[config.mk]
export PLATFORM = asap7
export DESIGN_NAME = scl_stall_ctrl
export DESIGN_NICKNAME = d
export VERILOG_FILES = /design/src/rtl/scl_stall_pkg.sv /design/src/rtl/scl_stall_arb.sv /design/src/rtl/scl_stall_ctrl.sv
export SDC_FILE = /design/constraint.sdc
export NUM_CORES = 1
export LEC_CHECK = 0
export ABC_AREA = 0
export BUFFER_PORTS_ARGS = -buffer_cell BUFx2_ASAP7_75t_R
export CAP_MARGIN = 40
export CORE_UTILIZATION = 52
export CORNER = WC
export CTS_BUF_LIST = BUFx2_ASAP7_75t_R BUFx4_ASAP7_75t_R BUFx8_ASAP7_75t_R
export DETAILED_ROUTE_END_ITERATION = 10
export PLACE_DENSITY = 0.83
export SLEW_MARGIN = 0
export SYNTH_ARGS = -nofsm -noshare
export SYNTH_HDL_FRONTEND = slang
export SYNTH_HIERARCHICAL = 1
export SYNTH_MINIMUM_KEEP_SIZE = 0
export SYNTH_SLANG_ARGS = --single-unit
[constraint.sdc]
# times in ps, capacitances in fF
create_clock -name i_stall_clk -period 550 [get_ports i_stall_clk]
set_input_delay 27.5 -clock i_stall_clk [delete_from_list [all_inputs] [get_ports i_stall_clk]]
set_output_delay 27.5 -clock i_stall_clk [all_outputs]
set_load 1 [all_outputs]
[src/rtl/scl_stall_pkg.sv]
// Shared types for the SCL stall controller: FSM state encoding and its width.
package scl_stall_pkg;

    localparam int ST_W = 2;

    typedef enum logic [ST_W-1:0] {
        ST_IDLE  = 2'd0,
        ST_STALL = 2'd1,
        ST_DONE  = 2'd2
    } state_t;

endpackage

[src/rtl/scl_stall_arb.sv]
// Masked fixed-priority arbiter: the lowest-index requester that is still eligible wins.
module scl_stall_arb
    import scl_stall_pkg::*;
#(
    parameter int NUM_CH = 4
) (
    input  logic [NUM_CH-1:0] req_i,
    input  logic [NUM_CH-1:0] elig_i,
    output logic [NUM_CH-1:0] grant_o,
    output logic              valid_o
);

    logic [NUM_CH-1:0] cand;

    // Two's-complement trick isolates the lowest set bit of the candidate vector.
    always_comb begin
        cand    = req_i & elig_i;
        grant_o = cand & (~cand + NUM_CH'(1));
        valid_o = |cand;
    end

endmodule

[src/rtl/scl_stall_ctrl.sv]
// Multi-requester SCL stall controller: arbitrates stall requests and holds o_scl_stall
// for the latched cycle count, then pulses the owner's done bit for one cycle.
//
// Handshake: a requester raises i_stall_req[i] and holds it until it sees o_stall_done[i];
// the request must be sampled low at least once before the same channel can win again.
module scl_stall_ctrl
    import scl_stall_pkg::*;
#(
    parameter int NUM_CH = 4,
    parameter int CNT_W  = 8
) (
    input  logic                    i_stall_clk,
    input  logic                    i_stall_rst,
    input  logic [NUM_CH-1:0]       i_stall_req,
    input  logic [NUM_CH*CNT_W-1:0] i_stall_cycles,
    input  logic                    i_stall_abort,
    output logic                    o_scl_stall,
    output logic                    o_stall_busy,
    output logic [NUM_CH-1:0]       o_stall_grant,
    output logic [NUM_CH-1:0]       o_stall_done,
    output logic                    o_stall_aborted,
    output logic [CNT_W-1:0]        o_stall_remaining,
    output logic [ST_W-1:0]         o_dbg_state
);

    state_t            state_q, state_d;
    logic [CNT_W-1:0]  rem_q, rem_d;
    logic [NUM_CH-1:0] grant_q, grant_d;
    logic [NUM_CH-1:0] done_q, done_d;
    logic [NUM_CH-1:0] elig_q, elig_d;
    logic              aborted_q, aborted_d;
    logic              stall_q, stall_d;
    logic              busy_q, busy_d;

    logic [NUM_CH-1:0] arb_grant;
    logic              arb_valid;
    logic [CNT_W-1:0]  win_cnt;

    scl_stall_arb #(.NUM_CH(NUM_CH)) u_arb (
        .req_i   (i_stall_req),
        .elig_i  (elig_q),
        .grant_o (arb_grant),
        .valid_o (arb_valid)
    );

    always_comb begin
        win_cnt = '0;
        for (int i = 0; i < NUM_CH; i++) begin
            if (arb_grant[i]) begin
                win_cnt = win_cnt | i_stall_cycles[i*CNT_W +: CNT_W];
            end
        end
    end

    always_comb begin
        state_d   = state_q;
        rem_d     = rem_q;
        grant_d   = grant_q;
        done_d    = '0;
        aborted_d = 1'b0;
        stall_d   = stall_q;
        busy_d    = busy_q;

        case (state_q)
            ST_IDLE: begin
                grant_d = '0;
                stall_d = 1'b0;
                busy_d  = 1'b0;
                rem_d   = '0;
                if (arb_valid) begin
                    grant_d = arb_grant;
                    busy_d  = 1'b1;
                    // A zero count skips STALL entirely so the bus is never held.
                    if (win_cnt != '0) begin
                        state_d = ST_STALL;
                        stall_d = 1'b1;
                        rem_d   = win_cnt;
                    end else begin
                        state_d = ST_DONE;
                        done_d  = arb_grant;
                    end
                end
            end
            ST_STALL: begin
                if (i_stall_abort || rem_q == CNT_W'(1)) begin
                    state_d   = ST_DONE;
                    stall_d   = 1'b0;
                    rem_d     = '0;
                    done_d    = grant_q;
                    aborted_d = i_stall_abort;
                end else begin
                    rem_d = rem_q - CNT_W'(1);
                end
            end
            ST_DONE: begin
                state_d = ST_IDLE;
                grant_d = '0;
                stall_d = 1'b0;
                busy_d  = 1'b0;
                rem_d   = '0;
            end
            default: begin
                state_d = ST_IDLE;
                grant_d = '0;
                stall_d = 1'b0;
                busy_d  = 1'b0;
                rem_d   = '0;
            end
        endcase

        // Re-arm only after a sampled low request; the done pulse disarms its owner.
        elig_d = (elig_q | ~i_stall_req) & ~done_d;
    end

    always_ff @(posedge i_stall_clk) begin
        if (i_stall_rst) begin
            state_q   <= ST_IDLE;
            rem_q     <= '0;
            grant_q   <= '0;
            done_q    <= '0;
            elig_q    <= '1;
            aborted_q <= 1'b0;
            stall_q   <= 1'b0;
            busy_q    <= 1'b0;
        end else begin
            state_q   <= state_d;
            rem_q     <= rem_d;
            grant_q   <= grant_d;
            done_q    <= done_d;
            elig_q    <= elig_d;
            aborted_q <= aborted_d;
            stall_q   <= stall_d;
            busy_q    <= busy_d;
        end
    end

    assign o_scl_stall       = stall_q;
    assign o_stall_busy      = busy_q;
    assign o_stall_grant     = grant_q;
    assign o_stall_done      = done_q;
    assign o_stall_aborted   = aborted_q;
    assign o_stall_remaining = rem_q;
    assign o_dbg_state       = state_q;

endmodule

* Word level (Yosys, flattened, before mapping)
Index checks and enable logic that the tools add are counted. Widths: inputs -> output; s select.
Operators by class: reduce and logical (&&, ||, !) cells 6, bitwise gates (word level) 12, muxes and demuxes 24, add/sub/neg operators 2, equality and inequality tests 4
Operator list (count):
- $mux 8 | 7
- $or 8x8->8 | 3
- $mux 4 | 4
- $pmux 4 s2 | 2
- $pmux 8 s2 | 1
- $and 4x4->4 | 3
- $not 4->4 | 3
- $eq 8x1->1 const B | 1
- $reduce_bool 8->1 | 1
- $sub 8x1->8 const B | 1
- $mux 2 | 3
- $add 4x1->4 const B | 1
- $mux 1 | 4
- $ne 2x2->1 const B | 2
- $or 4x4->4 | 1
- $pmux 1 s2 | 2
- $pmux 2 s2 | 1
- $reduce_or 4->1 | 1
- $reduce_or 3->1 | 1
- $eq 2x1->1 const B | 1
- $logic_not 2->1 | 1
- $not 1->1 | 2
- $reduce_and 2->1 | 1
- $logic_or 1x1->1 | 1
Storage, ports and cells: input bits 39, register bits after elaboration 25

* Longest topological paths before layout
Gate-level depths: netlist of run 1.
depth in word-level cells 17, mapped depth 9, depth with buffers taken out 8

* By module
Netlist of run 1, hierarchy kept.
Modules (own cells, without submodules):
- scl_stall_ctrl | sequential area each 7.290 µm², cells each 155, area each 19.960 µm², times used 1
- scl_stall_arb | sequential area each 0.000 µm², cells each 9, area each 0.933 µm², times used 1

* Least setup slack after synthesis of run 1
OpenSTA, ideal clock, no wires.
kind register -> register, start register elig_q[1], end register done_q[0] (netlist: o_stall_done[0]), clock period less this slack 477.9 ps, stages on the path, launching flop included 10, arrival 449.2 ps, path buffers 1, required time 521.2 ps, slack 72.1 ps, library setup time 28.8 ps, path through DFFHQNx1 INVx1 AOI22x1 AND3x1 BUFx6f AO22x1 OR4x1 OR4x1 NOR2x2 AO22x2
RTL lines:
- start: declaration | line scl_stall_ctrl.sv:30 | logic [NUM_CH-1:0] elig_q, elig_d;
- start signal: assignment | line scl_stall_ctrl.sv:130 | elig_q <= elig_d;
- $and 4x4->4 (*) | line scl_stall_arb.sv:17 | cand = req_i & elig_i;
- $not 4->4 (*) | line scl_stall_arb.sv:18 | grant_o = cand & (~cand + NUM_CH'(1));
- $add 4x1->4 (*) | line scl_stall_arb.sv:18
- $and 4x4->4 (*) | line scl_stall_arb.sv:18
- via arb_grant[2] | line scl_stall_ctrl.sv:35 | logic [NUM_CH-1:0] arb_grant;
- $mux 8 (*) | line scl_stall_ctrl.sv:49 | if (arb_grant[i]) begin
- $or 8x8->8 | line scl_stall_ctrl.sv:50 | win_cnt = win_cnt | i_stall_cycles[i*CNT_W +: CNT_W];
- $mux 8 (*) | line scl_stall_ctrl.sv:49
- $reduce_bool 8->1 (*) | line scl_stall_ctrl.sv:74 | if (win_cnt != '0) begin
- $mux 4 (*) | line scl_stall_ctrl.sv:74
- $mux 4 (*) | line scl_stall_ctrl.sv:70 | if (arb_valid) begin
- $pmux 4 s2 (*) | line scl_stall_ctrl.sv:64 | case (state_q)
- end signal: assignment | line scl_stall_ctrl.sv:129 | done_q <= done_d;
- end: declaration | line scl_stall_ctrl.sv:29 | logic [NUM_CH-1:0] done_q, done_d;
Mark *: on every way through the listed nets, which the timed path passes. The rest lies on a longest branch. A chain may end at the register's enable or synchronous reset.

* Worst setup path after layout of run 1
start register elig_q[1], end register done_q[3] (netlist: o_stall_done[3])
Same word-level chain as after synthesis.

==> results of run 1 <==
==> worst min-delay path by stage <==
stage | depth (start not counted) | slack, ps | end
detailed placement | 3 | 77 | o_dbg_state[1]$_SDFFE_PP0P_
global placement | 3 | 75 | o_dbg_state[1]$_SDFFE_PP0P_
CTS | 4 | 5 | o_dbg_state[1]$_SDFFE_PP0P_
finish | 4 | 7 | o_dbg_state[1]$_SDFFE_PP0P_
global route | 4 | 3 | o_dbg_state[1]$_SDFFE_PP0P_
floorplan | 2 | 45 | o_dbg_state[1]$_SDFFE_PP0P_
==> metal layers <==
layer / share of wire [%] / vias up / GRT usage [%]
M2: 35 / 874 / 17.0
M4: 13 / 33 / 3.57
M5: 6.8 / 0 / 3.18
M7: 0 / - / 0
M6: 0 / 0 / 0
M3: 45 / 134 / 16.7
M1: - / 707 / -
==> kinds of logic after synthesis <==
group	count (synthesis)	synth area share, %
compound gates	59	33.7
xor+xnor	4	3.07
flops	25	34.9
simple gates	39	17.7
buf+inv	37	10.7
==> flip-flops by register name, summed over array words and instances (netlist names) <==
signal,flops
o_scl_stall,1
o_stall_done,4
elig_q,4
o_stall_grant,4
o_stall_remaining,8
o_dbg_state,2
o_stall_aborted,1
o_stall_busy,1
==> where the power goes <==
| part | total, mW | switching [mW] | leakage, nW | internal [mW] |
|---|---|---|---|---|
| registers | 0.0535 | 0.00409 | 69.7 | 0.0494 |
| logic | 0.0446 | 0.0195 | 239 | 0.0248 |
| clock network | 0.0174 | 0.0126 | 3.54 | 0.00483 |
| total | 0.116 | 0.0362 | 312 | 0.0790 |
==> cell usage in the layout, fill, tap and decap left out, types with 2 or more instances in the layout <==
master | Yosys | routed
BUFx2 | 3 | 69
INVx1 | 26 | 26
DFFHQNx1 | 25 | 25
AO22x1 | 16 | 16
OA21x2 | 13 | 13
AND2x2 | 11 | 11
AO32x1 | 10 | 10
AND3x1 | 8 | 8
AOI21x1 | 7 | 7
OR4x1 | 6 | 6
NAND2x1 | 5 | 5
AO22x2 | 5 | 5
AO21x1 | 4 | 4
XNOR2x2 | 4 | 4
INVx2 | 2 | 3
OR2x2 | 2 | 2
NOR2x1 | 2 | 2
AOI22x1 | 2 | 2
==> through the flow <==
| stage | setup slack [ps] | instances | utilization (%) | total power [mW] |
|---|---|---|---|---|
| 6_report | 30.3 | 271 | 67.7 | 0.116 |
| 5_1_grt | 14.2 | 271 | 67.7 | 0.119 |
| 4_1_cts | 30.1 | 271 | 67.7 | 0.116 |
| 3_5_place_dp | 37.4 | 261 | 65.9 | 0.0993 |
| 3_3_place_gp | 45.1 | 261 | 65.9 | 0.0993 |
| 2_1_floorplan | 72.1 | 164 | - | 0.0897 |
==> area by class of cell <==
cell class                 instances  share of cell area, %
multi-input combinational        102                   43.2
tap                               46                   5.09
timing repair buffer              66                   18.3
clock buffer                       3                  0.830
clock inverter                     1                  0.221
inverter                          28                   4.76
sequential                        25                   27.7
==> worst max-delay path: stages, from the launching register on <==
cell      delay, ps
DFFHQNx1         92
INVx1            30
AOI22x1          31
AND3x1           64
AO22x1           59
OR4x1            59
OR4x1            83
NOR2x2           44
AO22x2           40
==> results.toml, run 1 <==
[synthesis]
syn-num-nets = 203
synth_warnings = 33
syn-instance-count = 164
ys_top_cells_by_area = "DFFHQNx1 (35%), AO22x1 (10%), OA21x2 (6.4%)"
netlist_area_um2 = 20.9
synth_most_common_cell = "INVx1"
yosysSeqAreaShare_pct = 34.9
ys.flop_type = "DFFHQNx1"
yosysUniqueCellTypes = 27
synth_common_cells = "INVx1 (26), DFFHQNx1 (25), AO22x1 (16), OA21x2 (13), AND2x2 (11)"
synth_top_area_share_pct = 34.9
synth-seq-cells = 25
synthArstFlopShare_pct = 0
synth.avg_cell_area_um2 = 0.127
synth_area_leader_cell = "DFFHQNx1"

[routing]
route.detailed.drc = 0
wl_m3_um = 205
ant_nets = 0
first_pass_iters = 2
drt-m2-wl_um = 160
finalWirelength_um = 455
wl_m4_um = 57
vias = 1748
dr.first_iter.drc_count = 56
vias_per_cell = 6.45
wl_per_cell_um = 1.68

[timing]
drv_slew = 0
relSlewSlack_pct = 53.7
period_share_pct = 94.5
worst_slew_pin_slew_ps = 148
setup_violations = 0
rsz0062_at_grt = "false"
fmax_ghz = 1.92
hold_ws_ps = 6.78
hold_viol = 0
timing.setup.tns_ps = 0
fin_skew_ps = 9.43
fin_crit_ps = 520

[global_route]
grt_pass1_vias = 1776
grt_max_degree = 17
grt_pass1_wl_um = 735
grtUsageTotal_pct = 8.28
overflow = 0

[clock_network]
cts_setup_buffers = 0
clk_pin_slew_worst_paths_ps = 68
cts.sinks = 25
cts_tree = "built"
cts_buffer_depth = 2
htree_num_levels = 1
cts-root-buf = "BUFx2"
cts-resized-gates = 0
clkLatencyLatePin_ps = 75
cts_made_buffers = 3
ctsHoldBuffers = 6

[outcome]
status = "completed"

[worst_hold_path]
hold_start = "i_stall_rst"
hold_path.class = "in2reg"

[worst_setup_path]
rrSetupSlack_ps = 30
path_max_fanout = 11
worstPathArrival_ps = 576
required_ps = 606
reg2reg_depth = 8
r2r-start = "elig_q[1]$_SDFF_PP1_"
setup.worst_path.start = "elig_q[1]$_SDFF_PP1_"
crit_path_end = "o_stall_done[3]$_SDFF_PP0_"
r2r_end = "o_stall_done[3]$_SDFF_PP0_"
worst_setup_path_end_kind = "flip-flop"
worstSetupPathType = "reg2reg"
start_kind = "flip-flop"

[power]
powerDensity_nw_per_um2 = 4380
vdd.ir_drop.worst_mv = 1.39
total_leakage_power_nw = 312

[die]
dieArea_um2 = 69.5
initial_core_util_pct = 53.7
ios = 60
rows = 23
die_height_um = 8.34
die_w_um = 8.34
core_um2 = 38.9

[cells_and_area]
multi_input_area_um2 = 11.4
fill_cells = 222
final_nets = 265
fin_area_um2 = 26.3
drive_gt1_share_pct = 48.9
area_growth_pct = 26.1
layout.area.seq_um2 = 7.29
diodes = 0

[run]
cap_violations = 0

[placed_design]
io_buffers = 59
place_area_um2 = 25.6
hpwl_um = 371
gp_congestion = 0.527
Note: power is estimated with default switching activity, not from simulation.
==> run 2, diff against run 1 <==
--- a/config.mk
+++ b/config.mk
@@ -13,7 +13,6 @@
 export CTS_BUF_LIST = BUFx2_ASAP7_75t_R BUFx4_ASAP7_75t_R BUFx8_ASAP7_75t_R
 export DETAILED_ROUTE_END_ITERATION = 10
 export PLACE_DENSITY = 0.83
-export SLEW_MARGIN = 0
 export SYNTH_ARGS = -nofsm -noshare
 export SYNTH_HDL_FRONTEND = slang
 export SYNTH_HIERARCHICAL = 1
==> constraint.sdc (replaced) <==
# times in ps, capacitances in fF
create_clock -name i_stall_clk -period 550 [get_ports i_stall_clk]
set_input_delay 110 -clock i_stall_clk [delete_from_list [all_inputs] [get_ports i_stall_clk]]
set_output_delay 110 -clock i_stall_clk [all_outputs]
set_load 1 [all_outputs]
==> run 2 against run 1 <==
  * Critical path depth up 1
  * Worst setup slack better by 17 ps
  * Die area did not move
  * Combinational power about the same
  * Clock skew decreased by 1.7 ps
  * Clock-buffer cell count is the same
  * Core utilization is 0.71 points lower
  * Critical endpoint is now elig_q[2]$_SDFF_PP1_
==> results.toml, run 2 (same netlist as run 1, synthesis figures left out) <==
[clock_network]
cts.sinks = 25
cts_tree = "built"
cts-resized-gates = 0
cts-root-buf = "BUFx2"
clk_pin_slew_worst_paths_ps = 65
cts_setup_buffers = 0
htree_num_levels = 1
cts_made_buffers = 3
cts_buffer_depth = 2
ctsHoldBuffers = 0
clkLatencyLatePin_ps = 74

[worst_setup_path]
crit_buf_inv = 2
required_ps = 629
crit_slowest_cell = "DFFHQNx1"
worst_setup_path_end_kind = "flip-flop"
path_max_fanout = 11
worst_path_most_repeated_cell = "OR4x1"
worstPathArrival_ps = 582
start_kind = "flip-flop"
crit_family = "simple AND/OR/NAND/NOR gates"
cpPeakStageDelay_ps = 93
worstSetupPathType = "reg2reg"
crit_chain = "INVx1, AOI22x1, AND3x1, AO22x1, OR4x1, OR4x1, NOR2x2, BUFx2, AOI21x1"

[routing]
vias = 1728
dr.first_iter.drc_count = 43
ant_nets = 0
drt-m2-wl_um = 160
wl_m3_um = 206
vias_per_cell = 6.47
routed.top_layer = "M5"
wl_m4_um = 58
wl_per_cell_um = 1.73
first_pass_iters = 2
route.detailed.drc = 0
finalWirelength_um = 463

[power]
powerDensity_nw_per_um2 = 4420
vdd.ir_drop.worst_mv = 1.50
finalPower_mw = 0.115
total_leakage_power_nw = 311

[timing]
fmax_ghz = 1.99
relSlewSlack_pct = 51.8
setup_ws_ps = 47.4
fin_skew_ps = 7.76
hold_viol = 0
drv_slew = 0
timing.setup.tns_ps = 0
rsz0062_at_grt = "false"
fin_crit_ps = 503
setup_violations = 0
worst_slew_pin_slew_ps = 154
period_share_pct = 91.4
hold_ws_ps = 65.2

[cells_and_area]
multi_input_area_um2 = 11.4
fin_area_um2 = 26.1
largest_register_ffs = 8
fin_util_pct = 67.0
area_growth_pct = 24.8
final_nets = 261
layout.area.seq_um2 = 7.29
drive_gt1_share_pct = 48.0
diodes = 0
fill_cells = 213
layoutNonFillerInstCount = 267
mostFrequentLayoutCells = "BUFx2 (64), INVx1 (26), DFFHQNx1 (25)"
layout_commonest_cell = "BUFx2"

[placed_design]
gp_congestion = 0.533
io_buffers = 59
hpwl_um = 382
post-place-ws_ps = 25.8
dp_cells = 263
place_area_um2 = 25.8

[die]
core_um2 = 38.9
ios = 60
dieArea_um2 = 69.5
rows = 23
initial_core_util_pct = 53.7
die_height_um = 8.34
die_w_um = 8.34

[global_route]
grt_pass1_vias = 1714
grtUsageTotal_pct = 8.63
overflow = 0
grt_pass1_wl_um = 743
grt_max_degree = 17

[outcome]
status = "completed"

[worst_hold_path]
hold_path.class = "in2reg"

[run]
cap_violations = 0
==> run 2: cell types whose count changed in the layout (fill, tap and decap cells not counted) <==
cell	delta
BUFx2	-5
BUFx3	+1
==> run 2: power by group <==
part,leakage [nW],internal (mW),switching (mW)
logic,237,0.0245,0.0196
clock network,3.54,0.00483,0.0125
registers,69.7,0.0494,0.00408
==> run 2: final cells by class <==
type                    count  area share [%]
inverters                  28            4.81
repair buffers             62            17.4
multi-input cells         102            43.6
well taps                  46            5.15
clock buffers               3           0.839
clock inverters             1           0.224
flip-flops and latches     25            28.0
==> run 2: worst paths after layout <==
| path | from | end | slack (ps) | depth (start not counted) |
|---|---|---|---|---|
| worst min-delay path | i_stall_rst | o_dbg_state[1]$_SDFFE_PP0P_ | 65 | 3 |
| worst min register to register | o_stall_grant[3]$_SDFFE_PP0N_ | o_stall_done[3]$_SDFF_PP0_ | 101 | 2 |
| worst max-delay path | elig_q[1]$_SDFF_PP1_ | elig_q[2]$_SDFF_PP1_ | 47 | 9 |
| worst max register to register | elig_q[1]$_SDFF_PP1_ | elig_q[2]$_SDFF_PP1_ | 47 | 9 |
==> run 2: worst reg2reg max path: stages (launching register included) <==
cell,delay (ps)
DFFHQNx1,93
INVx1,30
AOI22x1,32
AND3x1,62
AO22x1,58
OR4x1,59
OR4x1,83
NOR2x2,31
BUFx2,45
AOI21x1,17
==> run 2: per-layer routing <==
layer,vias up,GRT usage (%)
M3,125,16.6
M2,870,17.5
M4,34,3.75
M5,0,4.64
M7,-,0
M1,699,-
M6,0,0
==> run 3, diff against run 2 <==
--- a/config.mk
+++ b/config.mk
@@ -12,7 +12,9 @@
 export CORNER = WC
 export CTS_BUF_LIST = BUFx2_ASAP7_75t_R BUFx4_ASAP7_75t_R BUFx8_ASAP7_75t_R
 export DETAILED_ROUTE_END_ITERATION = 10
+export GPL_TIMING_DRIVEN = 0
 export PLACE_DENSITY = 0.83
+export REMOVE_ABC_BUFFERS = 1
 export SYNTH_ARGS = -nofsm -noshare
 export SYNTH_HDL_FRONTEND = slang
 export SYNTH_HIERARCHICAL = 1
==> run 3 against run 2 <==
  * Clock-buffer cell count is the same
  * Global-route usage shrank 0.40 points
  * Register-to-register slack lost 23 ps
  * Clock skew grew 0.30 ps
  * Sequential share of layout area grew 0.11 points
  * Non-clock buffer count shrank 2
  * Critical path type unchanged
==> results.toml, run 3 (same netlist as run 1, synthesis figures left out) <==
[timing]
fin_crit_ps = 526
rsz0062_at_grt = "false"
period_share_pct = 95.6
drv_slew = 0
setup_ws_ps = 24.0
fmax_ghz = 1.90
fin_skew_ps = 8.06
worst_slew_pin_slew_ps = 151
hold_viol = 0
relSlewSlack_pct = 52.9
timing.setup.tns_ps = 0
setup_violations = 0

[die]
dieArea_um2 = 69.5
ios = 60
initial_core_util_pct = 53.7
rows = 23
core_um2 = 38.9
die_w_um = 8.34
die_height_um = 8.34

[placed_design]
hpwl_um = 367
io_buffers = 59
gp_congestion = 0.488
post-place-ws_ps = -27.8

[worst_setup_path]
required_ps = 610
worstSetupPathType = "reg2reg"
start_kind = "flip-flop"
worst_setup_path_end_kind = "flip-flop"
crit_chain = "INVx1, AND2x2, NOR2x2, AO22x1, OR4x1, OR4x1, NOR2x2, AO22x2"
worstPathArrival_ps = 586
path_max_fanout = 12
cpPeakStageDelay_ps = 93
crit_slowest_cell = "DFFHQNx1"

[cells_and_area]
mostFrequentLayoutCells = "BUFx2 (63), INVx1 (26), DFFHQNx1 (25)"
layout_commonest_cell = "BUFx2"
largest_register_ffs = 8
final_nets = 259
area_growth_pct = 24.3
drive_gt1_share_pct = 47.9
diodes = 0
fin_util_pct = 66.8

[routing]
dr.first_iter.drc_count = 28
ant_nets = 0
wl_m3_um = 203
drt-m2-wl_um = 155
wl_per_cell_um = 1.68
vias = 1765
wl_m4_um = 52
finalWirelength_um = 444
route.detailed.drc = 0
vias_per_cell = 6.66
first_pass_iters = 4

[global_route]
gr-max-usage-layer = "M2"
overflow = 0
grtUsageTotal_pct = 8.23
m2_usage_pct = 17.5
grt_pass1_vias = 1719
grt_max_degree = 17
m3_usage_pct = 15.8
grt_use_m4_pct = 3.21
grt_pass1_wl_um = 726

[power]
finalPower_mw = 0.115
vdd.ir_drop.worst_mv = 1.50
powerDensity_nw_per_um2 = 4430
total_leakage_power_nw = 308

[run]
cap_violations = 0

[clock_network]
cts_buffer_depth = 2
cts.sinks = 25
clkLatencyLatePin_ps = 75
cts_tree = "built"
cts_made_buffers = 3
htree_num_levels = 1
cts-root-buf = "BUFx2"
clk_pin_slew_worst_paths_ps = 67

[outcome]
status = "completed"

[worst_hold_path]
hold_path.class = "in2reg"
[run 3: changes by cell type in the layout (fill, tap and decap cells not counted), sizes merged]
cell	change
BUF	-2
[run 3: final cells by class]
cell class                      count  area [um^2]
Clock inverter                      1       0.0583
Fill cell                         220         12.9
Timing Repair Buffer               60         4.37
Clock buffer                        3        0.219
Multi-Input combinational cell    102         11.4
Tap cell                           46         1.34
Inverter                           28         1.25
Sequential cell                    25         7.29
[run 3: layer usage]
| metal | share of wire [%] | up-vias |
|---|---|---|
| M2 | 35 | 910 |
| M5 | 7.2 | 0 |
| M3 | 46 | 125 |
| M4 | 12 | 35 |
| M7 | 0 | - |
| M1 | - | 695 |
| M6 | 0 | 0 |
[run 3: path summary, 6_finish.rpt]
path	slack [ps]	depth (start not counted)	end	startpoint
max reg2reg	24	8	o_stall_done[3]$_SDFF_PP0_	elig_q[0]$_SDFF_PP1_
min	65	3	o_dbg_state[1]$_SDFFE_PP0P_	i_stall_rst
max	24	8	o_stall_done[3]$_SDFF_PP0_	elig_q[0]$_SDFF_PP1_
min reg2reg	99	2	o_scl_stall$_SDFFE_PP0P_	o_scl_stall$_SDFFE_PP0P_
[run 3: critical path, delay by kind of cell (launching register included)]
kind	cells	cell delay (ps)
AO/OA/AOI/OAI	2	93
buffers and inverters	1	29
flip-flops	1	93
AND/OR/NAND/NOR	5	295
[run 3: timing repair]
| action | CTS | global route |
|---|---|---|
| cloned | 0 | 0 |
| setup buffers | 0 | 1 |
| resized for setup | 1 | 0 |
| endpoints found under the setup margin | 4 | 4 |
| pin swaps | 0 | 1 |
| hold buffers | 0 | 0 |
[run 3: where the power goes]
group          internal [mW]  total, mW  switching, mW  leakage [nW]
registers             0.0494     0.0537        0.00423          69.7
clock network        0.00483     0.0174         0.0126          3.54
logic                 0.0244     0.0440         0.0193           235
[run 3: stage by stage]
step	instance area (um^2)	cells	hold slack (ps)
CTS	25.9	264	65.0
global placement	25.6	260	100
floorplan	19.9	155	103
finish	26.0	265	65.1
global route	26.0	265	66.0
detailed placement	25.6	260	100
